[config.mk]
export PLATFORM = asap7
export DESIGN_NAME = reg_observe_display
export DESIGN_NICKNAME = d
export VERILOG_FILES = /design/src/rtl/reg_observe_display.sv
export SDC_FILE = /design/constraint.sdc
export NUM_CORES = 1
export LEC_CHECK = 0
export ABC_AREA = 1
export BUFFER_PORTS_ARGS = -buffer_cell BUFx2_ASAP7_75t_R
export CAP_MARGIN = 20
export CORE_MARGIN = 1.5
export CORE_UTILIZATION = 63
export CORNER = TC
export DETAILED_ROUTE_END_ITERATION = 6
export PLACE_DENSITY_LB_ADDON = 0.3
export SLEW_MARGIN = 10
export SYNTH_ARGS = -nofsm -noshare
export SYNTH_HDL_FRONTEND = slang
export SYNTH_SLANG_ARGS = --single-unit
export TNS_END_PERCENT = 50
[constraint.sdc]
# times in ps, capacitances in fF
create_clock -name clk -period 767 [get_ports clk]
set_input_delay 115.05 -clock clk [delete_from_list [all_inputs] [get_ports clk]]
set_output_delay 115.05 -clock clk [all_outputs]
set_load 2 [all_outputs]
[src/rtl/reg_observe_display.sv]
// Register-observe front panel: two debounced buttons step the observed register index, and an
// 8-digit multiplexed 7-segment display shows data_ob or pc. Optional macro: OBSERVE_IDX_EN.
module reg_observe_display #(
  parameter int unsigned SCAN_DIV     = 1000,
  parameter int unsigned DB_CYCLES    = 20000,
  parameter int unsigned OBSERVE_INIT = 20
) (
  input  logic        clk,
  input  logic        reset,
  input  logic        btn_next,
  input  logic        btn_prev,
  input  logic        show_pc,
  input  logic [31:0] data_ob,
  input  logic [31:0] pc,
  output logic [4:0]  observe,
  output logic [7:0]  an,
  output logic [6:0]  seg,
  output logic        dp
);

  localparam int unsigned DIV_W = (SCAN_DIV > 1) ? $clog2(SCAN_DIV) : 1;
  localparam int unsigned DB_W  = (DB_CYCLES > 1) ? $clog2(DB_CYCLES) : 1;

  logic [1:0]      btn_raw;
  logic [1:0]      sync1, sync2;
  logic [1:0]      deb;
  logic [1:0]      arm;
  logic [1:0]      differ, accept, step;
  logic [DB_W-1:0] db_cnt [2];

  logic [DIV_W-1:0] div;
  logic [2:0]       idx;
  logic             started;
  logic             div_term;
  logic [31:0]      disp_val;
  logic [31:0]      shown;
  logic [3:0]       nib;

  assign btn_raw = {btn_prev, btn_next};

  function automatic logic [6:0] hex7(input logic [3:0] n);
    case (n)
      4'h0: hex7 = 7'b1000000;
      4'h1: hex7 = 7'b1111001;
      4'h2: hex7 = 7'b0100100;
      4'h3: hex7 = 7'b0110000;
      4'h4: hex7 = 7'b0011001;
      4'h5: hex7 = 7'b0010010;
      4'h6: hex7 = 7'b0000010;
      4'h7: hex7 = 7'b1111000;
      4'h8: hex7 = 7'b0000000;
      4'h9: hex7 = 7'b0010000;
      4'hA: hex7 = 7'b0001000;
      4'hB: hex7 = 7'b0000011;
      4'hC: hex7 = 7'b1000110;
      4'hD: hex7 = 7'b0100001;
      4'hE: hex7 = 7'b0000110;
      default: hex7 = 7'b0001110;
    endcase
  endfunction

  // Synchronizers are left out of reset so a button held through reset is still seen as held.
  always_ff @(posedge clk) begin
    sync1 <= btn_raw;
    sync2 <= sync1;
  end

  always_comb begin
    differ = '0;
    accept = '0;
    step   = '0;
    for (int i = 0; i < 2; i++) begin
      differ[i] = sync2[i] ^ deb[i];
      accept[i] = differ[i] && (db_cnt[i] == DB_W'(DB_CYCLES - 1));
      step[i]   = accept[i] && sync2[i] && arm[i];
    end
  end

  // A button only arms after a released level is seen, so a press held across reset never steps.
  always_ff @(posedge clk) begin
    if (reset) begin
      deb     <= '0;
      arm     <= '0;
      db_cnt  <= '{default: '0};
      observe <= 5'(OBSERVE_INIT);
    end else begin
      for (int i = 0; i < 2; i++) begin
        if (accept[i]) begin
          deb[i]    <= sync2[i];
          db_cnt[i] <= '0;
        end else if (differ[i]) begin
          db_cnt[i] <= db_cnt[i] + DB_W'(1);
        end else begin
          db_cnt[i] <= '0;
        end
        if (!sync2[i] && !deb[i]) begin
          arm[i] <= 1'b1;
        end
      end
      case (step)
        2'b01:   observe <= observe + 5'd1;
        2'b10:   observe <= observe - 5'd1;
        default: observe <= observe;
      endcase
    end
  end

  assign div_term = (div == DIV_W'(SCAN_DIV - 1));

  // Scan timing and frame latch; disp_val only changes at the 7->0 wrap or right after reset.
  always_ff @(posedge clk) begin
    if (reset) begin
      div      <= '0;
      idx      <= '0;
      started  <= 1'b0;
      disp_val <= '0;
    end else begin
      started <= 1'b1;
      if (div_term) begin
        div <= '0;
        idx <= idx + 3'd1;
      end else begin
        div <= div + DIV_W'(1);
      end
      if (!started || (div_term && (idx == 3'd7))) begin
        disp_val <= show_pc ? pc : data_ob;
      end
    end
  end

  always_comb begin
    shown = disp_val;
`ifdef OBSERVE_IDX_EN
    if (!show_pc) begin
      shown[31:24] = {3'b000, observe};
    end
`endif
    nib = shown[{idx, 2'b00} +: 4];
  end

  always_ff @(posedge clk) begin
    if (reset) begin
      an  <= 8'hFF;
      seg <= 7'h7F;
      dp  <= 1'b1;
    end else if (started) begin
      an  <= ~(8'b0000_0001 << idx);
      seg <= hex7(nib);
      dp  <= !((idx == 3'd7) && show_pc);
    end
  end

endmodule

==> impl_metrics.json, run 1 <==
{
  "outcome": "complete, no violations",
  "syn_area_per_cell_um2": 0.124,
  "drc": 0,
  "fin_skew_ps": 5.70,
  "powerDensity_mw_per_mm2": 3480,
  "synth_warnings": 1,
  "cpPeakStageDelay_ps": 68,
  "initial_core_util_pct": 64.3,
  "cts_tree": "done",
  "critical_path.top_delay_family": "simple AND/OR/NAND/NOR gates",
  "synth_ff_type": "DFFHQNx1",
  "clock_path_buffers": 2,
  "switchingPower_uw": 82.0,
  "layout-drive-gt1-share_pct": 26.9,
  "setup_viol": 0,
  "synth_seq_cells": 105,
  "synth_cells": 679,
  "combPwrFrac_pct": 14.2,
  "layout.nets": 826,
  "cp_cell_sequence": "NOR2x1, NAND3x1, NOR3x1, NAND3x1, NAND2x1, INVx1, FAx1, INVx1, FAx1, XOR2x2, OAI21x1, AOI21x1, OA21x2",
  "tightest_slew_ps": 185,
  "grt_max_degree": 65,
  "wl_per_cell_um": 1.67,
  "cts.htree.levels": 3,
  "p_sw_share_pct": 25.3,
  "globalplace.congestion": 0.533,
  "yosys.area.top_type_share_pct": 36.3,
  "clock_sinks": 105,
  "final_util_pct": 71.1,
  "num_antenna_cells": 0,
  "num_io_pins": 90,
  "p_seq_share_pct": 52.9,
  "finalCritPeriodShare_pct": 55.2,
  "report.final.hold_viol_count": 0,
  "vias": 5596,
  "synthArstFlopShare_pct": 0,
  "die-height_um": 14.6,
  "num_rows": 42,
  "whs_ps": 40.4,
  "port_buffers": 89,
  "grt_pass1_wl_um": 2360,
  "crit_arrival_ps": 478,
  "worstSetupPathType": "reg -> reg",
  "ys_seq_area_share_pct": 36.3,
  "clkTransAtPathRegs_ps": 30,
  "grt-ovfl-total": 0,
  "synth_area_um2": 84.3,
  "final_area_um2": 93.2,
  "yosysUniqueCellTypes": 38,
  "place_area_um2": 91.0,
  "ant_nets": 0,
  "slew_violations": 0,
  "die_area_um2": 212,
  "drt-pass1-iter-count": 3,
  "worstRegToRegCells": 13,
  "cp_max_fo": 4,
  "cp.required_ps": 822,
  "hold_buffers": 0,
  "totalWireLength_um": 1410,
  "slew_headroom_pct": 42.1,
  "cts_resized": 0,
  "critical_path.slowest_cell": "DFFHQNx1",
  "hold_path_class": "reg -> reg",
  "fin_setup_tns_ps": 0,
  "peakVddDrop_mv": 1.44,
  "grt_pass1_vias": 5317,
  "internal-power_uw": 242,
  "yosys.area.top_type": "DFFHQNx1",
  "dp_hpwl_um": 1090,
  "fin_ws_ps": 344,
  "core_region_area_um2": 131,
  "dp_slack_ps": 271,
  "maxCapViolCount": 0,
  "power_frac_clock_pct": 32.9,
  "synthTopCellsByArea": "DFFHQNx1 36%, AO21x1 7.2%, AOI211x1 6.8%, NAND2x1 6.4%, NOR2x1 6.3%",
  "vias_per_cell": 6.64,
  "hold_depth": 1,
  "grt_usage_pct": 8.25,
  "crit_path_end_kind": "flop",
  "start_kind": "flop",
  "rrSetupSlack_ps": 344,
  "leakage_nw": 75.8,
  "die_w_um": 14.6,
  "path_buf_inv": 2,
  "insertion_delay_ps": 67,
  "cp.depth": 13,
  "drt_iter0_markers": 109,
  "cts_buffers": 9,
  "rsz0062_at_grt": "no",
  "period_minus_slack_ps": 423,
  "fmax_mhz": 2360,
  "area_growth_pct": 10.5,
  "synth_nets": 750,
  "clock-root-buffer": "BUFx4",
  "cts_setup_buffers": 0
}
## path summary, 6_finish.rpt
kind | from | to
worst max register to register | db_cnt[17] | observe[3]
worst min-delay path | sync1[1] | sync2[1]
worst min register to register | sync1[1] | sync2[1]
worst max-delay path | db_cnt[17] | observe[3]
## flip-flops by register name (all words and copies together) (netlist names)
register  count
an            8
arm           2
db_cnt       30
deb           2
disp_val     32
div          10
dp            1
idx           3
observe       5
seg           7
started       1
sync1         2
sync2         2
## power groups by stage
stage / clock network, mW / registers [mW] / logic [mW]
detailed placement: 0 / 0.178 / 0.0462
CTS: 0.107 / 0.171 / 0.0463
global placement: 0 / 0.178 / 0.0455
global route: 0.113 / 0.172 / 0.0487
finish: 0.107 / 0.171 / 0.0461
floorplan: 0 / 0.177 / 0.0369
## kinds of logic (layout without fill, tap and decap cells)
kind of cell / Yosys count / in the layout / share of synthesized area (%)
xor+xnor: 5 / 5 / 0.968
compound gates: 168 / 168 / 23.3
simple gates: 258 / 258 / 29.8
fa+ha+maj: 2 / 2 / 0.484
flops: 105 / 105 / 36.3
buf+inv: 141 / 221 / 9.11
## cell usage after synthesis (2+ instances only)
cell,number
AO21x1,69
NOR3x1,5
AND3x1,37
OR3x1,8
OR2x2,2
NAND2x2,9
FAx1,2
AO22x2,2
AO22x1,6
INVx1,109
INVx4,2
OR4x1,2
DFFHQNx1,105
INVx3,2
NOR2x2,7
NOR2x1,61
AOI22x1,9
AND2x4,2
OA21x2,15
AOI21x1,17
NAND3x1,12
AOI211x1,33
OAI21x1,16
BUFx4f,6
BUFx2,16
AND2x2,49
XOR2x2,3
NAND2x1,62
INVx2,2
## cells in the final DEF, fill, tap and decap left out, drive strengths merged
cell and n:
INV 117, DFFHQN 105, BUF 104, NAND2 71, AO21 70, NOR2 68
AND2 51, AND3 37, AOI211 33, AOI21 17, OAI21 16, OA21 15
NAND3 13, AOI22 9, OR3 8, AO22 8, NOR3 5, XOR2 4
OR2 2, OR4 2, FA 2, XNOR2 1, AND4 1
## per-stage QoR
step                      total power, mW  cells
after detailed placement            0.224    828
final                               0.324    843
after global placement              0.224    828
after CTS                           0.325    843
after floorplan                     0.214    679
after global routing                0.333    843
## metal layers
metal	GRT usage (%)	vias up	routed length (um)	share of wire [%]
M3	15.7	278	648	46
M6	0	0	0	0
M5	2.84	0	58	4.1
M2	18.4	2933	558	40
M4	3.57	54	142	10
M7	0	-	0	0
M1	-	2331	-	-
## area by class of cell
class                           count  area (um^2)
Clock buffer                       14         2.08
Clock inverter                      1        0.117
Fill cell                         634         37.9
Inverter                          116         5.32
Multi-Input combinational cell    433         46.0
Sequential cell                   105         30.6
Tap cell                           84         2.45
Timing Repair Buffer               90         6.58
Power figures use the tool's default switching activity.
==> run 2: changes to the inputs <==
CORE_UTILIZATION = 53   (was 63)
clock period = 360 ps   (was 767 ps; I/O delays follow)
==> run 2 against run 1 <==
The run now ends with negative setup slack unresolved; register-to-register slack got worse by 350 ps; fmax up 17%; global-route usage is 0.88 points lower; first-iteration DRC count shrank 11%; non-clock buffer count grew 48; clock-buffer cell count grew 2; critical path depth rose by 2.
==> impl_metrics.json, run 2 (synthesis gave the netlist of run 1 again) <==
{
  "outcome": "finished, violations left",
  "violations": "negative setup slack",
  "dp_hpwl_um": 1120,
  "crit_arrival_ps": 416,
  "port_buffers": 89,
  "wl_m4_um": 123,
  "largest_register_ffs": 32,
  "peakVddDrop_mv": 2.27,
  "grt-ovfl-total": 0,
  "final_util_pct": 62.4,
  "layout.nets": 874,
  "rsz0062_at_grt": "yes",
  "wl_m3_um": 658,
  "clock_path_buffers": 2,
  "leakage_nw": 83.9,
  "initial_core_util_pct": 54.0,
  "whs_ps": 8.02,
  "num_io_pins": 90,
  "vias_per_cell": 6.26,
  "slew_violations": 0,
  "period_minus_slack_ps": 361,
  "hold_end": "disp_val[16]",
  "vias": 5635,
  "grt_usage_pct": 7.37,
  "insertion_delay_ps": 66,
  "fin_ws_ps": -1.28,
  "top_register": "disp_val",
  "r2r-start": "db_cnt[5]",
  "powerDensity_mw_per_mm2": 6910,
  "cts_buffers": 9,
  "clkTransAtPathRegs_ps": 29,
  "setup_viol": 1,
  "fin_skew_ps": 4.93,
  "drt-pass1-iter-count": 5,
  "globalplace.congestion": 0.518,
  "start_kind": "flop",
  "die_area_um2": 244,
  "num_rows": 46,
  "layout-drive-gt1-share_pct": 31.6,
  "crit_path_end_kind": "flop",
  "hold_start": "data_ob[16]",
  "slew_headroom_pct": 58.7,
  "critical_path.slowest_cell": "DFFHQNx1",
  "fin_setup_tns_ps": -1.28,
  "cpPeakStageDelay_ps": 56,
  "maxCapViolCount": 0,
  "top_regs": "disp_val: 32 flops, db_cnt: 30 flops, div: 10 flops",
  "dp_slack_ps": -7.81,
  "grt_max_degree": 46,
  "die_w_um": 15.6,
  "hold_depth": 3,
  "cp_max_fo": 2,
  "rrSetupSlack_ps": -1,
  "grt_pass1_wl_um": 2430,
  "final_cells": 900,
  "num_antenna_cells": 0,
  "fmax_mhz": 2770,
  "clock_sinks": 105,
  "cts_tree": "done",
  "worstRegToRegCells": 15,
  "hold_path_class": "in -> reg",
  "grt_pass1_vias": 5614,
  "wl_per_cell_um": 1.58,
  "place_inst": 878,
  "final_cell_mix": "107 x INVx1, 105 x DFFHQNx1, 96 x BUFx2, 69 x AO21x1, 62 x NAND2x1",
  "report.final.hold_viol_count": 0,
  "cp.required_ps": 414,
  "die-height_um": 15.6,
  "cp_cell_sequence": "INVx1, NOR2x1, NAND2x1, NOR2x1, NAND3x1, NOR3x1, NAND2x1, INVx2, FAx1, INVx1, FAx1, XOR2x2, OAI21x1, AOI21x1, OA21x2",
  "finalCritPeriodShare_pct": 100,
  "final_common_cell": "INVx1",
  "totalWireLength_um": 1430,
  "fillers": 822,
  "drt_iter0_markers": 97,
  "cts.htree.levels": 3,
  "clock-root-buffer": "BUFx4",
  "drc": 0,
  "tightest_slew_ps": 132,
  "area_growth_pct": 15.7,
  "core_region_area_um2": 156,
  "r2r-end": "observe[3]",
  "wl_m2_um": 582,
  "ant_nets": 0,
  "worstSetupPathType": "reg -> reg"
}
run 2: cell types whose count changed in the layout (fill, tap and decap cells not counted), sizes merged:
cell | previous run | this run
BUF | 104 | 154
INV | 117 | 116
run 2: timing repair:
item | 4_1_cts | 5_1_grt
hold buffers | 4 | 0
endpoints found under the setup margin | 1 | 1
pin swaps | 1 | 0
endpoints found under the hold margin | 2 | 0
gates resized for setup | 1 | 0
setup buffers | 1 | 1
run 2: critical path: cells and delay by family, from the launching register on:
family | cells | cell delay [ps]
compound gates | 3 | 49
xor+xnor | 1 | 33
fa+ha+maj | 2 | 54
buf+inv | 3 | 49
flops | 1 | 56
simple gates | 6 | 108
run 2: report_power, final:
| group | switching [mW] | internal [mW] |
|---|---|---|
| registers | 0.00776 | 0.356 |
| logic | 0.0551 | 0.0486 |
| clock network | 0.107 | 0.0997 |
| total | 0.170 | 0.504 |
run 2: area by class of cell:
cell class / instances / area [um^2] / share of cell area (%)
clock buffer: 16 / 1.95 / 2.00
inverter: 116 / 5.35 / 5.48
multi-input combinational: 433 / 46.0 / 47.2
sequential: 105 / 30.6 / 31.4
tap: 92 / 2.68 / 2.75
timing repair buffer: 138 / 10.9 / 11.2
run 2: how the worst max path moves through the flow:
stage	to	cells past startpoint	start
floorplan	observe[3]	14	db_cnt[0]
global placement	observe[3]	14	db_cnt[2]
detailed placement	observe[3]	14	db_cnt[2]
CTS	observe[3]	15	db_cnt[5]
global route	observe[3]	15	db_cnt[29]
finish	observe[3]	15	db_cnt[5]
run 2: metal layers:
| layer | vias up | track usage [%] |
|---|---|---|
| M6 | 0 | 0 |
| M4 | 54 | 3.21 |
| M1 | 2427 | - |
| M2 | 2945 | 16.2 |
| M7 | - | 0 |
| M3 | 207 | 14.2 |
| M5 | 2 | 2.42 |
run 2: stage by stage:
step	cell area, um^2	power, mW
2_1_floorplan	84.3	0.457
3_3_place_gp	95.1	0.480
3_5_place_dp	95.1	0.482
4_1_cts	97.5	0.678
5_1_grt	97.6	0.695
6_report	97.6	0.674
==> run 3: changes to the inputs <==
CORE_UTILIZATION = 63   (was 53)
PLACE_DENSITY = 0.88   (was default)
PLACE_DENSITY_LB_ADDON = default   (was 0.3)
clock period = 420 ps   (was 360 ps; I/O delays follow)
==> run 3 against run 2 <==
The flow now finishes without violations; via count is 0.51% lower; critical path depth down 1; sequential share of layout area increased by 0.93 points; cell count decreased by 4.1%; largest cell class unchanged; die area down 13%; sequential power shrank 14%; routed wire length increased by 2.7%; total power fell by 13%; largest power group unchanged; fmax is 8.8% lower.
==> impl_metrics.json, run 3 (synthesis gave the netlist of run 1 again) <==
{
  "outcome": "complete, no violations",
  "clock_sinks": 105,
  "num_rows": 42,
  "report.final.hold_viol_count": 0,
  "wl_per_cell_um": 1.70,
  "clock-root-buffer": "BUFx4",
  "num_antenna_cells": 0,
  "cpPeakStageDelay_ps": 69,
  "period_minus_slack_ps": 396,
  "grt_usage_pct": 8.70,
  "fin_skew_ps": 5.18,
  "fmax_mhz": 2520,
  "top_register": "disp_val",
  "clock_path_buffers": 2,
  "place_inst": 836,
  "layout.nets": 845,
  "final_cell_mix": "108 x INVx1, 105 x DFFHQNx1, 91 x BUFx2, 69 x AO21x1, 62 x NAND2x1",
  "insertion_delay_ps": 68,
  "cts.htree.levels": 3,
  "peakVddDrop_mv": 2.64,
  "grtUsagem3_pct": 17.3,
  "slew_headroom_pct": 46.1,
  "hold_path_class": "in -> reg",
  "vias": 5606,
  "whs_ps": 10.4,
  "use_m4_pct": 3.11,
  "cp_cell_sequence": "NOR2x2, NAND3x2, INVx1, NAND3x1, NOR3x1, NAND2x1, INVx2, FAx1, INVx1, FAx1, XOR2x2, OAI21x1, AOI21x1, OA21x2",
  "slew_violations": 0,
  "crit_arrival_ps": 451,
  "powerDensity_mw_per_mm2": 6210,
  "die-height_um": 14.6,
  "cp_max_fo": 5,
  "dp_hpwl_um": 1110,
  "cp.required_ps": 475,
  "top_regs": "disp_val: 32 flops, db_cnt: 30 flops, div: 10 flops",
  "layout-drive-gt1-share_pct": 28.9,
  "grt_pass1_wl_um": 2460,
  "tightest_slew_ps": 173,
  "grt-ovfl-total": 0,
  "cts_buffers": 9,
  "clkTransAtPathRegs_ps": 29,
  "critical_path.slowest_cell": "DFFHQNx1",
  "die_w_um": 14.6,
  "port_buffers": 89,
  "die_area_um2": 212,
  "globalplace.congestion": 0.524,
  "start_kind": "flop",
  "use_m2_pct": 18.9,
  "grt_max_degree": 65,
  "top_usage_layer": "M2",
  "drc": 0,
  "leakage_nw": 78.8,
  "worstSetupPathType": "reg -> reg",
  "final_cells": 863,
  "fin_setup_tns_ps": 0,
  "totalWireLength_um": 1460,
  "initial_core_util_pct": 64.3,
  "cts_tree": "done",
  "vias_per_cell": 6.50,
  "final_common_cell": "INVx1",
  "core_region_area_um2": 131,
  "largest_register_ffs": 32,
  "drt_iter0_markers": 146,
  "grt_pass1_vias": 5453,
  "drt-pass1-iter-count": 4,
  "maxCapViolCount": 0,
  "area_growth_pct": 12.4,
  "crit_path_end_kind": "flop",
  "num_io_pins": 90,
  "ant_nets": 0,
  "setup_viol": 0,
  "rsz0062_at_grt": "no",
  "finalCritPeriodShare_pct": 94.3
}
==> run 3: changes by cell type in the layout (fill, tap and decap cells not counted), sizes merged <==
cell,delta
BUF,-31
INV,+2
==> run 3: metal layers <==
layer  vias up  routed length [um]
M4          49                 125
M5           0                  61
M6           0                   0
M3         241                 713
M7           -                   0
M1        2370                   -
M2        2946                 562
==> run 3: worst paths after layout <==
kind	start	endpoint	slack, ps	cells after the start
setup / recovery	db_cnt[0]	observe[3]	24	14
hold / removal	btn_prev	sync1[1]	10	2
setup reg to reg	db_cnt[0]	observe[3]	24	14
hold reg to reg	sync1[1]	sync2[1]	42	1
==> run 3: area by class of cell <==
type                            instances  area (um^2)
Fill cell                             653         36.3
Tap cell                               84         2.45
Inverter                              116         5.34
Clock buffer                           14         2.00
Multi-Input combinational cell        433         46.0
Sequential cell                       105         30.6
Clock inverter                          2        0.146
Timing Repair Buffer                  109         8.21
==> run 3: power by group <==
group	leakage, nW	switching, mW	internal [mW]
Sequential	23.4	0.00768	0.305
Combinational	52.6	0.0457	0.0397
Clock	2.83	0.0971	0.0929
==> run 3: per-stage QoR <==
stage	utilization (%)	instance area, um^2	total power, mW	setup WS, ps
2_1_floorplan	-	84.3	0.391	21.5
3_3_place_gp	70.0	91.7	0.409	20.0
3_5_place_dp	70.0	91.7	0.410	9.51
4_1_cts	71.7	94.0	0.590	8.10
5_1_grt	72.3	94.8	0.605	4.02
6_report	72.3	94.8	0.588	23.8
==> run 3: timing repair <==
item / 4_1_cts / 5_1_grt
resized for setup: 0 / 1
endpoints found under the setup margin: 0 / 1
hold buffers: 2 / 0
setup buffers: 0 / 9
endpoints found under the hold margin: 2 / 0
==> run 3: critical path: cells and delay by family (launching register included) <==
kind	cells	cell delay (ps)
fa+ha+maj	2	58
compound gates	3	50
flops	1	69
xor+xnor	1	33
simple gates	5	115
buf+inv	3	58
